Note: the PDK is modified. The flow below ran on IHP SG13G2 with a modified .lib file, in which the cells' delays, pin capacitances and power were randomly rescaled. The results are therefore not those of the original IHP SG13G2. The other PDK files (.lef, .gds, wire RC) are unchanged.

`src/rtl/ccr_pkg.sv`:
```
// Shared types and helpers for clock_channel_router.
// Contents:
//   rpt_state_t    - auto-repeat FSM state encoding (IDLE, HOLD, REPEAT)
//   tick_cnt_width - width of the TICK counter shared by the HOLD and REPEAT
//                    phases, never less than 1 bit
package ccr_pkg;

  typedef enum logic [1:0] {
    IDLE   = 2'd0,
    HOLD   = 2'd1,
    REPEAT = 2'd2
  } rpt_state_t;

  // The counter only ever holds 0 .. max(hold, repeat)-1.
  function automatic int tick_cnt_width(input int hold_ticks, input int repeat_ticks);
    int span;
    span = (hold_ticks > repeat_ticks) ? hold_ticks : repeat_ticks;
    if (span < 2) begin
      return 1;
    end else begin
      return $clog2(span);
    end
  endfunction

endpackage

```
`src/rtl/btn_sync_edge.sv`:
```
// Button conditioning: 2-flop synchroniser followed by a rising-edge detector.
// Ports:
//   clk_i   - system clock
//   reset_i - synchronous active-high reset (all flops to 0)
//   btn_i   - asynchronous button level
//   level_o - synchronised button level
//   rise_o  - one-cycle pulse on a synchronised 0->1 transition
module btn_sync_edge (
  input  logic clk_i,
  input  logic reset_i,
  input  logic btn_i,
  output logic level_o,
  output logic rise_o
);

  logic meta_q;
  logic sync_q;
  logic prev_q;

  // Synchroniser chain plus a delayed copy of the synchronised level.
  always_ff @(posedge clk_i) begin
    if (reset_i) begin
      meta_q <= 1'b0;
      sync_q <= 1'b0;
      prev_q <= 1'b0;
    end else begin
      meta_q <= btn_i;
      sync_q <= meta_q;
      prev_q <= sync_q;
    end
  end

  assign level_o = sync_q;
  // Flops reset to 0, so a button held through reset yields one rise afterwards.
  assign rise_o  = sync_q & ~prev_q;

endmodule

```
`src/rtl/clock_channel_router.sv`:
```
// Routes the CLEAR / INCREMENT buttons to one of N_CH counter channels
// (channel 0 = clock, others = alarms), with selectable channel source,
// per-press channel latching and hold-to-auto-repeat on INCREMENT.
// Ports:
//   clk_i, reset_i - clock, synchronous active-high reset
//   tick_i         - one-cycle timebase strobe
//   btn_clr_i      - clear button (async level)
//   btn_inc_i      - increment button (async level)
//   btn_sel_i      - select-advance button (used when SEL_MODE=1)
//   s_i            - direct channel select (used when SEL_MODE=0)
//   ch_clr_o       - one-hot one-cycle clear pulse
//   ch_inc_o       - one-hot one-cycle increment pulse
//   active_ch_o    - channel currently targeted
//   repeating_o    - high while the FSM is in REPEAT
module clock_channel_router
  import ccr_pkg::*;
#(
  parameter  int N_CH         = 4,
  parameter  int SEL_MODE     = 0,
  parameter  int HOLD_TICKS   = 500,
  parameter  int REPEAT_TICKS = 100,
  localparam int SEL_W        = $clog2(N_CH)
) (
  input  logic             clk_i,
  input  logic             reset_i,
  input  logic             tick_i,
  input  logic             btn_clr_i,
  input  logic             btn_inc_i,
  input  logic             btn_sel_i,
  input  logic [SEL_W-1:0] s_i,
  output logic [N_CH-1:0]  ch_clr_o,
  output logic [N_CH-1:0]  ch_inc_o,
  output logic [SEL_W-1:0] active_ch_o,
  output logic             repeating_o
);

  localparam int               CNT_W       = tick_cnt_width(HOLD_TICKS, REPEAT_TICKS);
  localparam logic [CNT_W-1:0] HOLD_LAST   = CNT_W'(HOLD_TICKS - 1);
  localparam logic [CNT_W-1:0] REPEAT_LAST = CNT_W'(REPEAT_TICKS - 1);
  localparam logic [CNT_W-1:0] CNT_ZERO    = {CNT_W{1'b0}};
  localparam logic [CNT_W-1:0] CNT_ONE     = CNT_W'(1);
  localparam logic [SEL_W-1:0] LAST_CH     = SEL_W'(N_CH - 1);
  localparam logic [SEL_W-1:0] SEL_ONE     = SEL_W'(1);
  localparam logic [SEL_W:0]   N_CH_W      = (SEL_W + 1)'(N_CH);
  localparam logic [N_CH-1:0]  CH0_HOT     = {{(N_CH-1){1'b0}}, 1'b1};

  logic inc_level_s, inc_rise_s;
  logic clr_level_s, clr_rise_s;
  logic sel_level_s, sel_rise_s;
  logic unused_levels_s;

  rpt_state_t       state_q, state_d;
  logic [CNT_W-1:0] tick_cnt_q, tick_cnt_d;
  logic [SEL_W-1:0] active_q, active_d;
  logic [SEL_W-1:0] sel_lat_q, sel_lat_d;
  logic [N_CH-1:0]  ch_clr_q, ch_clr_d;
  logic [N_CH-1:0]  ch_inc_q, ch_inc_d;
  logic             inc_fire_s, clr_fire_s;
  logic [SEL_W-1:0] inc_ch_s, clr_ch_s;

  btn_sync_edge u_sync_inc (.clk_i(clk_i), .reset_i(reset_i), .btn_i(btn_inc_i),
                            .level_o(inc_level_s), .rise_o(inc_rise_s));
  btn_sync_edge u_sync_clr (.clk_i(clk_i), .reset_i(reset_i), .btn_i(btn_clr_i),
                            .level_o(clr_level_s), .rise_o(clr_rise_s));
  btn_sync_edge u_sync_sel (.clk_i(clk_i), .reset_i(reset_i), .btn_i(btn_sel_i),
                            .level_o(sel_level_s), .rise_o(sel_rise_s));

  // Only the edges of CLR and SEL matter; their levels are deliberately dropped.
  assign unused_levels_s = clr_level_s ^ sel_level_s;

  // Channel pointer: frozen while a press is in progress, so pending S
  // changes land on the first IDLE cycle and SEL edges are discarded.
  always_comb begin
    active_d = active_q;
    if (state_q != IDLE) begin
      active_d = active_q;
    end else if (SEL_MODE == 0) begin
      if ({1'b0, s_i} < N_CH_W) begin
        active_d = s_i;
      end else begin
        active_d = active_q;
      end
    end else begin
      if (!sel_rise_s) begin
        active_d = active_q;
      end else if (active_q == LAST_CH) begin
        active_d = {SEL_W{1'b0}};
      end else begin
        active_d = active_q + SEL_ONE;
      end
    end
  end

  // Auto-repeat FSM, per-press channel latching and clear arbitration.
  always_comb begin
    state_d    = state_q;
    tick_cnt_d = tick_cnt_q;
    sel_lat_d  = sel_lat_q;
    inc_fire_s = 1'b0;
    inc_ch_s   = sel_lat_q;
    clr_fire_s = 1'b0;
    clr_ch_s   = sel_lat_q;
    case (state_q)
      IDLE: begin
        if (inc_rise_s) begin
          inc_fire_s = 1'b1;
          inc_ch_s   = active_q;
          sel_lat_d  = active_q;
          tick_cnt_d = CNT_ZERO;
          state_d    = HOLD;
        end else begin
          state_d    = IDLE;
        end
      end
      HOLD: begin
        // Release is checked first so a coincident TICK yields no pulse.
        if (!inc_level_s) begin
          state_d    = IDLE;
          tick_cnt_d = CNT_ZERO;
        end else if (!tick_i) begin
          state_d    = HOLD;
        end else if (tick_cnt_q == HOLD_LAST) begin
          inc_fire_s = 1'b1;
          tick_cnt_d = CNT_ZERO;
          state_d    = REPEAT;
        end else begin
          tick_cnt_d = tick_cnt_q + CNT_ONE;
        end
      end
      REPEAT: begin
        if (!inc_level_s) begin
          state_d    = IDLE;
          tick_cnt_d = CNT_ZERO;
        end else if (!tick_i) begin
          state_d    = REPEAT;
        end else if (tick_cnt_q == REPEAT_LAST) begin
          inc_fire_s = 1'b1;
          tick_cnt_d = CNT_ZERO;
        end else begin
          tick_cnt_d = tick_cnt_q + CNT_ONE;
        end
      end
      default: begin
        state_d    = IDLE;
        tick_cnt_d = CNT_ZERO;
      end
    endcase
    // Clear pre-empts whatever the FSM decided this cycle; the repeat only
    // restarts on a fresh INC press.
    if (clr_rise_s) begin
      clr_fire_s = 1'b1;
      clr_ch_s   = (state_q == IDLE) ? active_q : sel_lat_q;
      inc_fire_s = 1'b0;
      state_d    = IDLE;
      tick_cnt_d = CNT_ZERO;
    end else begin
      clr_fire_s = 1'b0;
    end
  end

  assign ch_clr_d = clr_fire_s ? (CH0_HOT << clr_ch_s) : {N_CH{1'b0}};
  assign ch_inc_d = inc_fire_s ? (CH0_HOT << inc_ch_s) : {N_CH{1'b0}};

  // State and output pulse registers.
  always_ff @(posedge clk_i) begin
    if (reset_i) begin
      state_q    <= IDLE;
      tick_cnt_q <= CNT_ZERO;
      active_q   <= {SEL_W{1'b0}};
      sel_lat_q  <= {SEL_W{1'b0}};
      ch_clr_q   <= {N_CH{1'b0}};
      ch_inc_q   <= {N_CH{1'b0}};
    end else begin
      state_q    <= state_d;
      tick_cnt_q <= tick_cnt_d;
      active_q   <= active_d;
      sel_lat_q  <= sel_lat_d;
      ch_clr_q   <= ch_clr_d;
      ch_inc_q   <= ch_inc_d;
    end
  end

  assign ch_clr_o    = ch_clr_q;
  assign ch_inc_o    = ch_inc_q;
  assign active_ch_o = active_q;
  assign repeating_o = (state_q == REPEAT);

endmodule

```
`config.mk`:
```
export PLATFORM = ihp-sg13g2
export DESIGN_NAME = clock_channel_router
export DESIGN_NICKNAME = d
export VERILOG_FILES = /design/src/rtl/ccr_pkg.sv /design/src/rtl/btn_sync_edge.sv /design/src/rtl/clock_channel_router.sv
export SDC_FILE = /design/constraint.sdc
export NUM_CORES = 1
export LEC_CHECK = 0
export ABC_AREA = 1
export BUFFER_PORTS_ARGS = -buffer_cell sg13g2_buf_2
export CAP_MARGIN = 10
export CORE_ASPECT_RATIO = 1.1
export CORE_MARGIN = 25
export CORE_UTILIZATION = 43
export CTS_CLUSTER_DIAMETER = 150
export DETAILED_ROUTE_END_ITERATION = 10
export GPL_ROUTABILITY_DRIVEN = 0
export GPL_TIMING_DRIVEN = 1
export LIB_FILES = /design/modified/sg13g2_stdcell_typ_1p20V_25C.lib
export PLACE_DENSITY = 0.61
export SYNTH_ARGS = -nofsm -noshare
export SYNTH_HDL_FRONTEND = slang
export SYNTH_HIERARCHICAL = 1
export SYNTH_SLANG_ARGS = --single-unit
```
`constraint.sdc`:
```
create_clock -name clk_i -period 1.15 [get_ports clk_i]
set_clock_uncertainty 0.05 [all_clocks]
set_input_delay 0.23 -clock clk_i [delete_from_list [all_inputs] [get_ports clk_i]]
set_output_delay 0.23 -clock clk_i [all_outputs]
set_load 0.02 [all_outputs]
```
`ihp-sg13g2_excerpts/config.mk`:
```
# From ihp-sg13g2/config.mk (excerpt)
# The design's config.mk overrides what is set with ?=.
export DONT_USE_CELLS += \
sg13g2_lgcp_1 \
sg13g2_sighold \
sg13g2_slgcp_1 \
sg13g2_dfrbp_2
export MIN_ROUTING_LAYER    ?= Metal2
export MAX_ROUTING_LAYER    ?= Metal5
```
`ihp-sg13g2_excerpts/tech.lef`:
```
# From ihp-sg13g2/lef/sg13g2_tech.lef (excerpt)
LAYER Metal2
  TYPE ROUTING ;
  DIRECTION VERTICAL ;
  PITCH 0.48 ;
  WIDTH 0.20 ;
END Metal2
LAYER Metal3
  TYPE ROUTING ;
  DIRECTION HORIZONTAL ;
  PITCH 0.42 ;
  WIDTH 0.20 ;
END Metal3
LAYER Metal4
  TYPE ROUTING ;
  DIRECTION VERTICAL ;
  PITCH 0.48 ;
  WIDTH 0.20 ;
END Metal4
LAYER Metal5
  TYPE ROUTING ;
  DIRECTION HORIZONTAL ;
  PITCH 0.42 ;
  WIDTH 0.20 ;
END Metal5
# From ihp-sg13g2/lef/sg13g2_stdcell.lef (excerpt)
SITE CoreSite
  CLASS CORE ;
  SIZE 0.48 BY 3.78 ;
END CoreSite
```
`ihp-sg13g2_excerpts/setRC.tcl`:
```
# From ihp-sg13g2/setRC.tcl (excerpt)
# kohm/um and pF/um, for estimates until the routed wires are extracted.
set_layer_rc -layer Metal2 -resistance 2.53519E-03 -capacitance 1.69121E-04
set_layer_rc -layer Metal3 -resistance 1.54329E-03 -capacitance 1.82832E-04
set_layer_rc -layer Metal4 -resistance 6.31424E-04 -capacitance 1.66454E-04
set_layer_rc -layer Metal5 -resistance 6.84051E-04 -capacitance 8.57431E-05
set_wire_rc -signal -resistance 2.07259E-03 -capacitance 1.73072E-04
set_wire_rc -clock -resistance 2.48603E-03 -capacitance 1.44812E-04
```
`ihp-sg13g2_excerpts/modified/cells.lib`:
```
/* Modified .lib (not the original IHP SG13G2 values) */
/* Excerpt of the modified library that the flow read. Cells: for some kinds of gate, the type with
   the most total area after synthesis of run 1. Some cells of the worst setup path after layout of
   run 1 are included. Some of that path's arcs have their delay table, with only the index points
   near the path's slews and loads. Of an arc's conditions, only those that set its delay on the
   path are kept. The other tables are samples, cut to their first index points. Everything else is
   left out. */
/* /design/modified/sg13g2_stdcell_typ_1p20V_25C.lib (modified) */
library (sg13g2_stdcell_typ_1p20V_25C) {
  delay_model : table_lookup;
  capacitive_load_unit (1,pf);
  leakage_power_unit : "1pW";
  time_unit : "1ns";
  voltage_unit : "1V";
  input_threshold_pct_fall : 50;
  input_threshold_pct_rise : 50;
  nom_voltage : 1.2;
  output_threshold_pct_fall : 50;
  output_threshold_pct_rise : 50;
  slew_lower_threshold_pct_fall : 20;
  slew_lower_threshold_pct_rise : 20;
  slew_upper_threshold_pct_fall : 80;
  slew_upper_threshold_pct_rise : 80;
  power_lut_template (POWER_7x7ds1) {
    variable_1 : input_transition_time;
    variable_2 : total_output_net_capacitance;
  }
  lu_table_template (TIMING_DELAY_7x7ds1) {
    variable_1 : input_net_transition;
    variable_2 : total_output_net_capacitance;
  }
  power_lut_template (passive_POWER_7x1ds1) {
    variable_1 : input_transition_time;
  }
  cell (sg13g2_a21oi_1) {
    area : 9.072;
    cell_leakage_power : 111.043;
    pin (Y) {
      direction : "output";
      function : "!((A1*A2)+B1)";
      timing () {
        related_pin : "A1";
        timing_sense : negative_unate;
        timing_type : combinational;
        cell_rise (TIMING_DELAY_7x7ds1) {
          index_1 ("0.0186, 0.0966, 0.174");
          index_2 ("0.001, 0.0234, 0.039");
          values ( \
            "0.0469102, 0.178703, 0.268736", \
            "0.0726478, 0.211162, 0.301619", \
            "0.0867366, 0.238452, 0.33006" \
          );
        }
      }
    }
    pin (A1) {
      direction : "input";
      capacitance : 0.00340573;
    }
    pin (A2) {
      direction : "input";
      capacitance : 0.00344592;
    }
    pin (B1) {
      direction : "input";
      capacitance : 0.00325247;
    }
  }
  cell (sg13g2_dfrbpq_1) {
    area : 48.9888;
    cell_leakage_power : 357.361;
    pin (Q) {
      direction : "output";
      function : "IQ";
      timing () {
        related_pin : "CLK";
        timing_sense : non_unate;
        timing_type : rising_edge;
        cell_rise (TIMING_DELAY_7x7ds1) {
          index_1 ("0.0186, 0.0966, 0.174");
          index_2 ("0.0234, 0.039, 0.0648");
          values ( \
            "0.194969, 0.233087, 0.296333", \
            "0.228538, 0.266758, 0.329688", \
            "0.25102, 0.28923, 0.352151" \
          );
        }
      }
    }
    pin (CLK) {
      direction : "input";
      capacitance : 0.00335131;
      internal_power () {
        rise_power (passive_POWER_7x1ds1) {
          index_1 ("0.0186, 0.0966, 0.174");
          values ( \
            "0.0114887, 0.0110869, 0.0111144" \
          );
        }
      }
    }
    pin (D) {
      direction : "input";
      capacitance : 0.00171774;
    }
    pin (RESET_B) {
      direction : "input";
      capacitance : 0.00615486;
    }
    ff (IQ,IQN) {
      clear : "RESET_B'";
      clocked_on : "CLK";
      next_state : "D";
    }
  }
  cell (sg13g2_inv_1) {
    area : 5.4432;
    cell_leakage_power : 34.6518;
    pin (Y) {
      direction : "output";
      function : "!(A)";
    }
    pin (A) {
      direction : "input";
      capacitance : 0.00278143;
    }
  }
  cell (sg13g2_inv_4) {
    area : 10.8864;
    pin (Y) {
      direction : "output";
      function : "!(A)";
      timing () {
        related_pin : "A";
        timing_sense : negative_unate;
        timing_type : combinational;
        cell_fall (TIMING_DELAY_7x7ds1) {
          index_1 ("0.0966, 0.174, 0.3294");
          index_2 ("0.001, 0.0936");
          values ( \
            "0.0425338, 0.15651", \
            "0.0531121, 0.201664", \
            "0.0663069, 0.269265" \
          );
        }
      }
    }
    pin (A) {
      direction : "input";
      capacitance : 0.0108845;
    }
  }
  cell (sg13g2_nand2_1) {
    area : 7.2576;
    cell_leakage_power : 51.9972;
    pin (Y) {
      direction : "output";
      function : "!(A*B)";
      internal_power () {
        related_pin : "B";
        rise_power (POWER_7x7ds1) {
          index_1 ("0.0186, 0.0966, 0.174");
          index_2 ("0.001, 0.0234");
          values ( \
            "0.00220587, 0.00237271", \
            "0.00203336, 0.00221878", \
            "0.00216492, 0.00214904" \
          );
        }
      }
    }
    pin (A) {
      direction : "input";
      capacitance : 0.00300137;
    }
    pin (B) {
      direction : "input";
      capacitance : 0.00309724;
    }
  }
  cell (sg13g2_nand3_1) {
    area : 9.072;
    pin (Y) {
      direction : "output";
      function : "!(A*B*C)";
      timing () {
        related_pin : "A";
        timing_sense : negative_unate;
        timing_type : combinational;
        cell_fall (TIMING_DELAY_7x7ds1) {
          index_1 ("0.0966, 0.174");
          index_2 ("0.001, 0.0234");
          values ( \
            "0.0631727, 0.197544", \
            "0.0779262, 0.229619" \
          );
        }
      }
    }
    pin (A) {
      direction : "input";
      capacitance : 0.00299496;
    }
    pin (B) {
      direction : "input";
      capacitance : 0.00312987;
    }
    pin (C) {
      direction : "input";
      capacitance : 0.00309834;
    }
  }
  cell (sg13g2_nor2_1) {
    area : 7.2576;
    cell_leakage_power : 46.4372;
    pin (Y) {
      direction : "output";
      function : "!(A+B)";
      internal_power () {
        related_pin : "B";
        rise_power (POWER_7x7ds1) {
          index_1 ("0.0186, 0.0966");
          index_2 ("0.001, 0.0234");
          values ( \
            "0.00186792, 0.00221729", \
            "0.00179816, 0.00200548" \
          );
        }
      }
    }
    pin (A) {
      direction : "input";
      capacitance : 0.00252376;
    }
    pin (B) {
      direction : "input";
      capacitance : 0.00242282;
    }
  }
  cell (sg13g2_nor2_2) {
    area : 10.8864;
    pin (Y) {
      direction : "output";
      function : "!(A+B)";
      timing () {
        related_pin : "A";
        timing_sense : negative_unate;
        timing_type : combinational;
        cell_rise (TIMING_DELAY_7x7ds1) {
          index_1 ("0.0966, 0.174");
          index_2 ("0.001, 0.0234, 0.039");
          values ( \
            "0.0520643, 0.113625, 0.151932", \
            "0.06191, 0.133406, 0.173947" \
          );
        }
      }
      timing () {
        related_pin : "B";
        timing_sense : negative_unate;
        timing_type : combinational;
        cell_rise (TIMING_DELAY_7x7ds1) {
          index_1 ("0.0186, 0.0966, 0.174");
          index_2 ("0.001, 0.0234");
          values ( \
            "0.0257805, 0.0824333", \
            "0.0428155, 0.110591", \
            "0.0515812, 0.134139" \
          );
        }
      }
    }
    pin (A) {
      direction : "input";
      capacitance : 0.00481676;
    }
    pin (B) {
      direction : "input";
      capacitance : 0.00465159;
    }
  }
  cell (sg13g2_nor2b_2) {
    area : 12.7008;
    pin (Y) {
      direction : "output";
      function : "!(A+!B_N)";
      timing () {
        related_pin : "A";
        timing_sense : negative_unate;
        timing_type : combinational;
        cell_rise (TIMING_DELAY_7x7ds1) {
          index_1 ("0.0186, 0.0966");
          index_2 ("0.001, 0.0468");
          values ( \
            "0.0254992, 0.138542", \
            "0.0425834, 0.167862" \
          );
        }
      }
    }
    pin (A) {
      direction : "input";
      capacitance : 0.00470747;
    }
    pin (B_N) {
      direction : "input";
      capacitance : 0.00222479;
    }
  }
  cell (sg13g2_o21ai_1) {
    area : 9.072;
    cell_leakage_power : 143.103;
    pin (Y) {
      direction : "output";
      function : "!((A1+A2)*B1)";
      timing () {
        related_pin : "B1";
        timing_sense : negative_unate;
        timing_type : combinational;
        when : "(!A1 * A2)";
        cell_fall (TIMING_DELAY_7x7ds1) {
          index_1 ("0.0186, 0.0966");
          index_2 ("0.001, 0.0234");
          values ( \
            "0.0256473, 0.105354", \
            "0.0431077, 0.13852" \
          );
        }
      }
    }
    pin (A1) {
      direction : "input";
      capacitance : 0.0028321;
    }
    pin (A2) {
      direction : "input";
      capacitance : 0.0028061;
    }
    pin (B1) {
      direction : "input";
      capacitance : 0.00269609;
    }
  }
  cell (sg13g2_tiehi) {
    area : 7.2576;
    cell_leakage_power : 31.3557;
    pin (L_HI) {
      direction : "output";
      function : "1";
    }
  }
}
```
# results with the modified .lib
Use of the excerpt's cells after synthesis of run 1
Cells by type: dfrbpq_1 (count 29, total area 1420.7 um^2); nor2_1 (count 31, total area 225.0 um^2); nor2_2 (count 17, total area 185.1 um^2); nand2_1 (count 20, total area 145.2 um^2); o21ai_1 (count 12, total area 108.9 um^2); inv_1 (count 14, total area 76.2 um^2); a21oi_1 (count 5, total area 45.4 um^2); nand3_1 (count 4, total area 36.3 um^2); inv_4 (count 3, total area 32.7 um^2); tiehi (count 3, total area 21.8 um^2); nor2b_2 (count 1, total area 12.7 um^2); types not in the excerpt (8) (count 33, total area 308.4 um^2); total (count 172, total area 2618.2 um^2).

Cell delays on the worst setup path of the routed design of run 1
Loads are pin plus wire capacitance. Wire resistance can move a delay away from a plain table lookup.

Path kind: flip-flop to flip-flop. Clock arrival at the launching flip-flop: 0.1760 ns.

Arc by arc: dfrbpq_1 (arc CLK to Q, edges rise to rise, input wire delay 0.0000 ns, slew at the input 0.0316 ns, output load 0.0277 pF, cell delay 0.2109 ns, output arrival 0.3869 ns); inv_4 (arc A to Y, edges rise to fall, input wire delay 0.0001 ns, slew at the input 0.1038 ns, output load 0.0099 pF, cell delay 0.0548 ns, output arrival 0.4418 ns); nor2_2 (arc B to Y, edges fall to rise, input wire delay 0.0000 ns, slew at the input 0.0363 ns, output load 0.0103 pF, cell delay 0.0542 ns, output arrival 0.4960 ns); nand2b_1 (arc A_N to Y, edges rise to rise, input wire delay 0.0001 ns, slew at the input 0.0504 ns, output load 0.0084 pF, cell delay 0.0795 ns, output arrival 0.5757 ns); o21ai_1 (arc B1 to Y, edges rise to fall, input wire delay 0.0001 ns, slew at the input 0.0482 ns, output load 0.0217 pF, cell delay 0.1112 ns, output arrival 0.6870 ns); nor2_2 (arc A to Y, edges fall to rise, input wire delay 0.0002 ns, slew at the input 0.1188 ns, output load 0.0245 pF, cell delay 0.1219 ns, output arrival 0.8091 ns); nand3_1 (arc A to Y, edges rise to fall, input wire delay 0.0004 ns, slew at the input 0.1001 ns, output load 0.0089 pF, cell delay 0.1113 ns, output arrival 0.9208 ns); nor2b_2 (arc A to Y, edges fall to rise, input wire delay 0.0001 ns, slew at the input 0.0941 ns, output load 0.0119 pF, cell delay 0.0717 ns, output arrival 0.9926 ns); nor2_2 (arc B to Y, edges rise to fall, input wire delay 0.0001 ns, slew at the input 0.0630 ns, output load 0.0049 pF, cell delay 0.0310 ns, output arrival 1.0237 ns); nor2_2 (arc B to Y, edges fall to rise, input wire delay 0.0000 ns, slew at the input 0.0192 ns, output load 0.0032 pF, cell delay 0.0314 ns, output arrival 1.0552 ns).

Data arrival time: 1.0552 ns. Required time: 1.1774 ns. Path slack: 0.1222 ns.

# results with the modified .lib
==> results of run 1 <==
[layout make-up]
| cell class | instances | area, um2 | share of cell area, % |
|---|---|---|---|
| Clock buffer | 12 | 174 | 5.52 |
| Inverter | 25 | 167 | 5.29 |
| Sequential cell | 29 | 1420 | 45.0 |
| Multi-Input combinational cell | 115 | 1010 | 32.0 |
| Timing Repair Buffer | 20 | 176 | 5.57 |
| Tie cell | 29 | 210 | 6.67 |
[metal layers]
layer   share of wire (%)  GRT usage, %  wire length [um]  vias to the layer above
Metal2                 53          8.99              2050                      454
Metal5                  0             0                 0                        -
Metal1                  -             -                 -                      647
Metal4                3.0             0               118                        0
Metal3                 44          5.99              1700                       24
[power groups by stage]
stage | Clock, W | Sequential [W] | Combinational, W
final | 0.000614 | 0.00145 | 0.0000910
after global routing | 0.000685 | 0.00145 | 0.000106
after CTS | 0.000640 | 0.00145 | 0.0000910
after detailed placement | 0 | 0.00146 | 0.0000909
after global placement | 0 | 0.00146 | 0.0000887
after floorplan | 0 | 0.00147 | 0.0000574
[kinds of logic after synthesis]
kind of cell    share of synthesized area, %
compound gates                          5.89
other cells                            0.832
simple gates                            32.6
flops                                   54.3
buf+inv                                 6.38
[worst min-delay path, stage by stage]
cell    delay [ps]
buf_2           50
inv_2           30
nor2_2          20
[state kept, by name, summed over array words and instances, names as in the netlist]
signal	cells
u_sync_inc/prev_q	1
ch_inc_o	4
u_sync_clr/meta_q	1
tick_cnt_q	9
u_sync_inc/meta_q	1
u_sync_clr/level_o	1
ch_clr_o	4
active_ch_o	2
u_sync_inc/level_o	1
u_sync_clr/prev_q	1
sel_lat_q	2
state_q	2
[worst min path at each step]
stage	cells past startpoint	endpoint	start
finish	3	u_sync_clr/meta_q$_SDFF_PP0_	btn_clr_i
floorplan	2	u_sync_clr/level_o$_SDFF_PP0_	u_sync_clr/meta_q$_SDFF_PP0_
CTS	3	u_sync_clr/meta_q$_SDFF_PP0_	btn_clr_i
detailed placement	2	u_sync_clr/level_o$_SDFF_PP0_	u_sync_clr/meta_q$_SDFF_PP0_
global route	3	u_sync_clr/meta_q$_SDFF_PP0_	btn_clr_i
global placement	2	u_sync_clr/level_o$_SDFF_PP0_	u_sync_clr/meta_q$_SDFF_PP0_
[through the flow]
step	util, %	cells
4_1_cts	53.7	229
2_1_floorplan	-	198
3_5_place_dp	50.7	217
3_3_place_gp	50.7	217
6_report	53.8	230
5_1_grt	53.8	230
[placed cells by master, fill, tap and decap left out]
cell	count
inv_1	14
nand3b_1	1
nand2_2	3
buf_1	3
nor2b_1	6
inv_4	3
nand2_1	20
nor4_1	4
nor3_2	1
nand2b_1	2
o21ai_1	12
nor2_2	17
buf_4	12
tiehi	29
a21oi_1	5
nor2_1	31
inv_2	8
buf_2	17
nand3_1	4
nor3_1	8
dfrbpq_1	29
nor2b_2	1
[timing repair]
item,in CTS,in global routing
setup endpoints to repair,0,1
gates resized for setup,0,0
setup buffers,0,1
==> reports/qor.yml, run 1 <==
worst_setup_path:
  critPathBufInv: 1
  cp_max_fo: 5
  path_class: "reg2reg"
  crit_arrival_ps: 1060
  max_stage_delay_ps: 210
  cp_top_family: "simple AND/OR/NAND/NOR gates"
  slowest_stage: "dfrbpq_1"
  regToRegEndpoint: "tick_cnt_q[6]$_SDFFE_PP0P_"
  ff2ff_path_depth: 9
  worstReg2RegStart: "u_sync_inc/level_o$_SDFF_PP0_"
  cp.depth: 9
  critical_path.cell_chain: "inv_4, nor2_2, nand2b_1, o21ai_1, nor2_2, nand3_1, nor2b_2, nor2_2, nor2_2"
  endpoint: "tick_cnt_q[6]$_SDFFE_PP0P_"
  startpoint_type: "register"
  required_ps: 1180
  startpoint: "u_sync_inc/level_o$_SDFF_PP0_"
  regToRegSetupSlack_ps: 120
  end_kind: "register"
  cpMostUsedCell: "nor2_2"
sta:
  finalSetupViolCount: 0
  drv_slew: 0
  drv_fanout: 0
  finalSetupTns_ps: 0
  hold_violations: 0
  worst_slew_pin_slew_ps: 207
  finalCritPeriodShare_pct: 89.4
  min_period_ps: 1030
  holdWs_ps: 134
  max-slew-margin-rel_pct: 91.7
  fmax_mhz: 973
  fin_ws_ps: 122
  rsz0062_at_grt: "no"
die:
  dieArea_um2: 16400
  row_count: 21
  core_area_um2: 5870
  taps: 0
  dieHeight_um: 132
  start_util_pct: 44.6
  boundaryPins: 19
  die_w_um: 124
cts:
  cts_max_level: 3
  cts_buffer_depth: 2
  clock_latency_ps: 180
  root_buffer: "buf_4"
  cts_tree: "done"
  ctsHoldBuffers: 0
  clkTransAtPathRegs_ps: 30
  cts_sinks: 29
  cts_buffers: 9
power:
  netSwitchingFraction_pct: 15.4
  pwr-share-clk_pct: 28.5
  p_switching_w: 0.000331
  powerDensity_nw_per_um2: 683
  ir_drop_mv: 4.68
  finalPower_w: 0.00215
  intPower_w: 0.00182
  p_leak_nw: 100
  power_frac_seq_pct: 67.3
  pwr-share-comb_pct: 4.2
job:
  maxCapViolations: 0
global_routing:
  antenna_found_initial: 0
  grt_pass1_vias: 1160
  overflow: 0
  grt_pass1_wl_um: 6530
  track_usage_pct: 3.66
  grt_max_degree: 9
synth:
  synth_area_um2: 2620
  synthCells: 172
  yosys_warnings: 5
  synth-main-ff-cell: "dfrbpq_1"
  syn_area_per_cell_um2: 15.2
  synth_top_area_share_pct: 54.3
  yosys.area.top_type: "dfrbpq_1"
  synth_seq_cells: 29
  synth_commonest_cells: "31 x nor2_1, 29 x dfrbpq_1, 20 x nand2_1"
  synth.area.top_cells: "dfrbpq_1 54%, nor2_1 8.6%, nor2_2 7.1%"
  netlist-cell-type-count: 19
  yosysSeqAreaShare_pct: 54.3
  synth.most_common_cell: "nor2_1"
finish:
  nNetsFinal: 237
  diodes: 0
  fillers: 356
  fin_area_um2: 3160
  layout-drive-gt1-share_pct: 27.0
  area_growth_pct: 20.6
hold_path:
  worstHoldPathType: "in2reg"
routing:
  drcViolationCount: 0
  avgRoutedWirePerCell_um: 16.8
  drtIter0Drc: 74
  drt-total-wl_um: 3870
  dr.pass1.iters: 4
  via_per_inst: 4.89
  postRouteAntennaNets: 0
  via_count: 1125
placement:
  dp_hpwl_um: 3070
  place_ws_ps: 98.6
  port_buffers: 17
  placed_area_um2: 2980
run_status:
  status: "complete, no violations"
No activity file was read; power rests on OpenSTA's default activity.
==> inputs of run 2 (changes only) <==
--- a/config.mk
+++ b/config.mk
@@ -5,11 +5,10 @@
 export SDC_FILE = /design/constraint.sdc
 export NUM_CORES = 1
 export LEC_CHECK = 0
-export ABC_AREA = 1
 export BUFFER_PORTS_ARGS = -buffer_cell sg13g2_buf_2
 export CAP_MARGIN = 10
 export CORE_ASPECT_RATIO = 1.1
-export CORE_MARGIN = 25
+export CORE_MARGIN = 20
 export CORE_UTILIZATION = 43
 export CTS_CLUSTER_DIAMETER = 150
 export DETAILED_ROUTE_END_ITERATION = 10
# results with the modified .lib
==> reports/qor.yml, run 2 <==
run_status:
  status: "complete, no violations"
die:
  dieHeight_um: 123
  core_area_um2: 5980
  boundaryPins: 19
  row_count: 21
  die_w_um: 116
  start_util_pct: 45.4
  dieArea_um2: 14300
  taps: 0
global_routing:
  metal3_usage_pct: 6.90
  grt_busiest_layer: "Metal2"
  metal4_usage_pct: 0
  overflow: 0
  antenna_found_initial: 0
  grt_pass1_vias: 1231
  grt_pass1_wl_um: 7040
  track_usage_pct: 4.41
  metal2_usage_pct: 11.3
  grt_max_degree: 9
finish:
  layout_common_cells: "29 x tiehi, 24 x dfrbpq_1, 19 x buf_2, 16 x buf_1, 15 x nor2_1"
  largest_register_ffs: 9
  regMostFlops: "tick_cnt_q"
  area_growth_pct: 22.8
  nNetsFinal: 234
  layout-drive-gt1-share_pct: 21.6
  mostFrequentLayoutCell: "tiehi"
  diodes: 0
synth:
  synth_seq_cells: 29
  yosys.area.top_type: "dfrbpq_1"
  syn_area_per_cell_um2: 17.2
  synth_area_um2: 2720
  synth_top_area_share_pct: 52.3
  yosysSeqAreaShare_pct: 52.3
  synth.most_common_cell: "dfrbpq_1"
  synth-main-ff-cell: "dfrbpq_1"
  synthCells: 158
  synth_commonest_cells: "29 x dfrbpq_1, 16 x nor2_1, 12 x o21ai_1"
  synth.area.top_cells: "dfrbpq_1 52%, nor2_1 4.3%, xor2_1 4.3%"
  netlist-cell-type-count: 29
  yosys_warnings: 5
worst_setup_path:
  path_class: "reg2reg"
  critical_path.cell_chain: "nand3b_1, or4_1, buf_4, a21oi_2, nand4_1, o21ai_1"
  slowest_stage: "or4_1"
  cp_top_family: "simple AND/OR/NAND/NOR gates"
  regToRegEndpoint: "ch_inc_o[1]$_SDFF_PP0_"
  ff2ff_path_depth: 6
  critPathBufInv: 1
  end_kind: "register"
  required_ps: 1160
  startpoint_type: "register"
  cp_max_fo: 5
  crit_arrival_ps: 1120
  regToRegSetupSlack_ps: 50
  worstReg2RegStart: "tick_cnt_q[4]$_SDFFE_PP0P_"
  max_stage_delay_ps: 320
routing:
  wl_metal2_um: 2390
  avgRoutedWirePerCell_um: 18.6
  via_per_inst: 5.06
  metal4_length_um: 21
  postRouteAntennaNets: 0
  drtIter0Drc: 45
  via_count: 1148
  metal3_length_um: 1800
  dr.pass1.iters: 4
  drt-total-wl_um: 4210
  drcViolationCount: 0
hold_path:
  worstHoldPathType: "in2reg"
  hp-start: "btn_inc_i"
  holdPathStages: 2
  min_to: "u_sync_inc/meta_q$_SDFF_PP0_"
sta:
  rsz0062_at_grt: "yes"
  hold_violations: 0
  fmax_mhz: 908
  holdWs_ps: 124
  drv_fanout: 0
  finalCritPeriodShare_pct: 95.7
  min_period_ps: 1100
  finalSetupViolCount: 0
  worst_slew_pin_slew_ps: 252
  max-slew-margin-rel_pct: 89.9
  drv_slew: 0
placement:
  dp_hpwl_um: 3240
  port_buffers: 17
power:
  powerDensity_nw_per_um2: 649
  finalPower_w: 0.00216
  ir_drop_mv: 4.04
  p_leak_nw: 100
cts:
  clock_latency_ps: 180
  cts_tree: "done"
  cts_max_level: 3
  cts_buffers: 9
  root_buffer: "buf_4"
  clkTransAtPathRegs_ps: 40
  cts_sinks: 29
  ctsHoldBuffers: 0
  cts_buffer_depth: 2
job:
  maxCapViolations: 0
==> run 2: cell types whose count changed after synthesis, sizes merged, moves of 5 or more <==
cell   before  now
nand4       0    5
nor3        9    3
inv        25    4
xor2        0    8
nand3       4    9
nand2      23   10
nor2       48   16
buf         0    5
nor2b       7   13
and2        0    7
==> run 2: layer usage <==
metal   vias up  part of all wire (%)
Metal4        0                  0.50
Metal2      473                    57
Metal3        6                    43
Metal1      669                     -
Metal5        -                     0
==> run 2: what timing repair did <==
action | 4_1_cts | 5_1_grt
endpoints found under the setup margin | 0 | 12
setup buffers | 0 | 3
gates resized for setup | 0 | 11
==> run 2: power by group <==
group	switching (W)	total (W)	internal [W]
combinational	0.0000573	0.0000965	0.0000393
clock	0.000259	0.000612	0.000353
sequential	0.0000101	0.00146	0.00145
==> run 2: how the worst max path moves through the flow <==
stage,cells after the start,end,slack [ps],startpoint
6_report,6,ch_inc_o[1]$_SDFF_PP0_,50,tick_cnt_q[4]$_SDFFE_PP0P_
5_1_grt,7,tick_cnt_q[8]$_SDFFE_PP0P_,-20,state_q[0]$_SDFFE_PP0P_
4_1_cts,8,tick_cnt_q[3]$_SDFFE_PP0P_,6,state_q[0]$_SDFFE_PP0P_
3_5_place_dp,8,tick_cnt_q[3]$_SDFFE_PP0P_,20,state_q[0]$_SDFFE_PP0P_
3_3_place_gp,8,tick_cnt_q[3]$_SDFFE_PP0P_,30,tick_i
2_1_floorplan,7,tick_cnt_q[8]$_SDFFE_PP0P_,60,state_q[0]$_SDFFE_PP0P_
==> run 2: layout make-up <==
cell class / count / area [um2]
Tie cell: 29 / 210
Timing Repair Buffer: 36 / 303
Inverter: 4 / 23.6
Multi-Input combinational cell: 117 / 1200
Clock buffer: 12 / 174
Sequential cell: 29 / 1430
Fill cell: 351 / 2650
==> run 2: per-stage QoR <==
stage	area (um2)	setup TNS [ps]	std cells	worst slack (ps)	utilization [%]
finish	3340	0	227	49.0	55.8
global route	3340	-44.8	227	-21.8	55.8
CTS	3290	0	224	5.55	54.9
detailed placement	3110	0	212	24.7	52.0
global placement	3110	0	212	34.0	52.0
floorplan	2910	0	184	60.2	-
==> run 2: logic make-up after synthesis <==
group                  Yosys count  synth area share, %
multiplexers                     2                 1.34
other                            3                0.801
AO/OA/AOI/OAI                   24                 8.94
XOR/XNOR                        10                 5.34
buffers and inverters            9                 3.27
AND/OR/NAND/NOR                 81                 28.0
flip-flops                      29                 52.3
==> inputs of run 3 (changes only) <==
--- a/config.mk
+++ b/config.mk
@@ -10,12 +10,13 @@
 export CORE_ASPECT_RATIO = 1.1
 export CORE_MARGIN = 20
 export CORE_UTILIZATION = 43
+export CTS_BUF_LIST = sg13g2_buf_16
 export CTS_CLUSTER_DIAMETER = 150
 export DETAILED_ROUTE_END_ITERATION = 10
 export GPL_ROUTABILITY_DRIVEN = 0
 export GPL_TIMING_DRIVEN = 1
 export LIB_FILES = /design/modified/sg13g2_stdcell_typ_1p20V_25C.lib
-export PLACE_DENSITY = 0.61
+export PLACE_DENSITY = 0.74
 export SYNTH_ARGS = -nofsm -noshare
 export SYNTH_HDL_FRONTEND = slang
 export SYNTH_HIERARCHICAL = 1
# results with the modified .lib
==> reports/qor.yml, run 3 (synthesized netlist as in run 2, its figures left out) <==
run_status:
  status: "complete, no violations"
routing:
  avgRoutedWirePerCell_um: 18.1
  via_per_inst: 5.09
  wl_metal2_um: 2530
  drtIter0Drc: 47
  postRouteAntennaNets: 0
  via_count: 1166
  drt-total-wl_um: 4160
  metal3_length_um: 1550
  metal4_length_um: 76
  drcViolationCount: 0
  dr.pass1.iters: 4
sta:
  finalSetupTns_ps: 0
  fin_ws_ps: 38.1
  drv_fanout: 0
  finalSetupViolCount: 0
  holdWs_ps: 170
  min_period_ps: 1110
  max-slew-margin-rel_pct: 88.7
  drv_slew: 0
  hold_violations: 0
  finalCritPeriodShare_pct: 96.7
  worst_slew_pin_slew_ps: 283
  rsz0062_at_grt: "yes"
  fmax_mhz: 899
finish:
  multi_input_area_um2: 1190
  layout_common_cells: "29 x tiehi, 25 x dfrbpq_1, 17 x buf_2, 16 x buf_1, 15 x nor2_1"
  seq_area_um2: 1430
  diodes: 0
  largest_register_ffs: 9
  nNetsFinal: 236
  finalNonFillerCells: 229
  regMostFlops: "tick_cnt_q"
  fillers: 310
  fin_area_um2: 3650
  layout-drive-gt1-share_pct: 20.5
  area_growth_pct: 34.3
  mostFrequentLayoutCell: "tiehi"
cts:
  root_buffer: "buf_16"
  cts_sinks: 29
  clock_latency_ps: 130
  clkTransAtPathRegs_ps: 20
  ctsHoldBuffers: 0
  cts_buffers: 9
  cts_tree: "done"
  cts_buffer_depth: 2
  cts_max_level: 3
worst_setup_path:
  end_kind: "register"
  required_ps: 1120
  startpoint_type: "register"
  cp_max_fo: 4
  crit_arrival_ps: 1080
  path_class: "reg2reg"
die:
  boundaryPins: 19
  row_count: 21
  start_util_pct: 45.4
  die_w_um: 116
  core_area_um2: 5980
  taps: 0
  dieHeight_um: 123
  dieArea_um2: 14300
placement:
  dp_hpwl_um: 3000
  place_inst: 211
  placed_area_um2: 3100
  place_ws_ps: 40.0
  port_buffers: 17
power:
  powerDensity_nw_per_um2: 821
  p_leak_nw: 97.4
  ir_drop_mv: 9.02
global_routing:
  overflow: 0
  track_usage_pct: 4.12
  grt_max_degree: 9
  grt_pass1_wl_um: 6390
  grt_pass1_vias: 1126
  antenna_found_initial: 0
job:
  maxCapViolations: 0
hold_path:
  worstHoldPathType: "reg2reg"
## run 3: final timing paths
path | to | slack [ps] | cells after the start | start
hold reg to reg | u_sync_clr/level_o$_SDFF_PP0_ | 170 | 1 | u_sync_clr/meta_q$_SDFF_PP0_
setup / recovery | ch_inc_o[3]$_SDFF_PP0_ | 40 | 6 | tick_cnt_q[5]$_SDFFE_PP0P_
setup reg to reg | ch_inc_o[3]$_SDFF_PP0_ | 40 | 6 | tick_cnt_q[5]$_SDFFE_PP0P_
hold / removal | u_sync_clr/level_o$_SDFF_PP0_ | 170 | 1 | u_sync_clr/meta_q$_SDFF_PP0_
## run 3: what timing repair did
item,in CTS,in global routing
setup endpoints to repair,0,12
setup buffers,0,6
gates resized for setup,0,16
## run 3: critical path, stage by stage, from the launching register on
cell      delay [ps]
dfrbpq_2         170
nand3b_1         130
or4_1            340
buf_4             90
a21oi_2           90
nand4_1           90
o21ai_1           40
## run 3: layer usage
| layer | track usage, % | part of all wire, % | vias to the layer above |
|---|---|---|---|
| Metal4 | 0 | 1.8 | 0 |
| Metal2 | 11.6 | 61 | 473 |
| Metal1 | - | - | 675 |
| Metal5 | 0 | 0 | - |
| Metal3 | 5.67 | 37 | 18 |
## run 3: power by group
group | switching [W] | total [W] | internal [W]
Combinational | 0.0000579 | 0.000104 | 0.0000464
Sequential | 0.0000103 | 0.00146 | 0.00145
Clock | 0.000372 | 0.00143 | 0.00106
Total | 0.000440 | 0.00300 | 0.00256
## run 3: cell type report
| class | instances | area share, % |
|---|---|---|
| Timing Repair Buffer | 38 | 10.1 |
| Clock inverter | 3 | 0.447 |
| Inverter | 4 | 0.646 |
| Multi-Input combinational cell | 117 | 32.7 |
| Sequential cell | 29 | 39.1 |
| Tie cell | 29 | 5.77 |
| Clock buffer | 9 | 11.2 |
## run 3: stage by stage
| step | total power, W | util [%] |
|---|---|---|
| after floorplan | 0.00153 | - |
| after global placement | 0.00156 | 51.9 |
| after detailed placement | 0.00156 | 51.9 |
| after CTS | 0.00300 | 59.0 |
| after global routing | 0.00307 | 61.0 |
| final | 0.00300 | 61.0 |
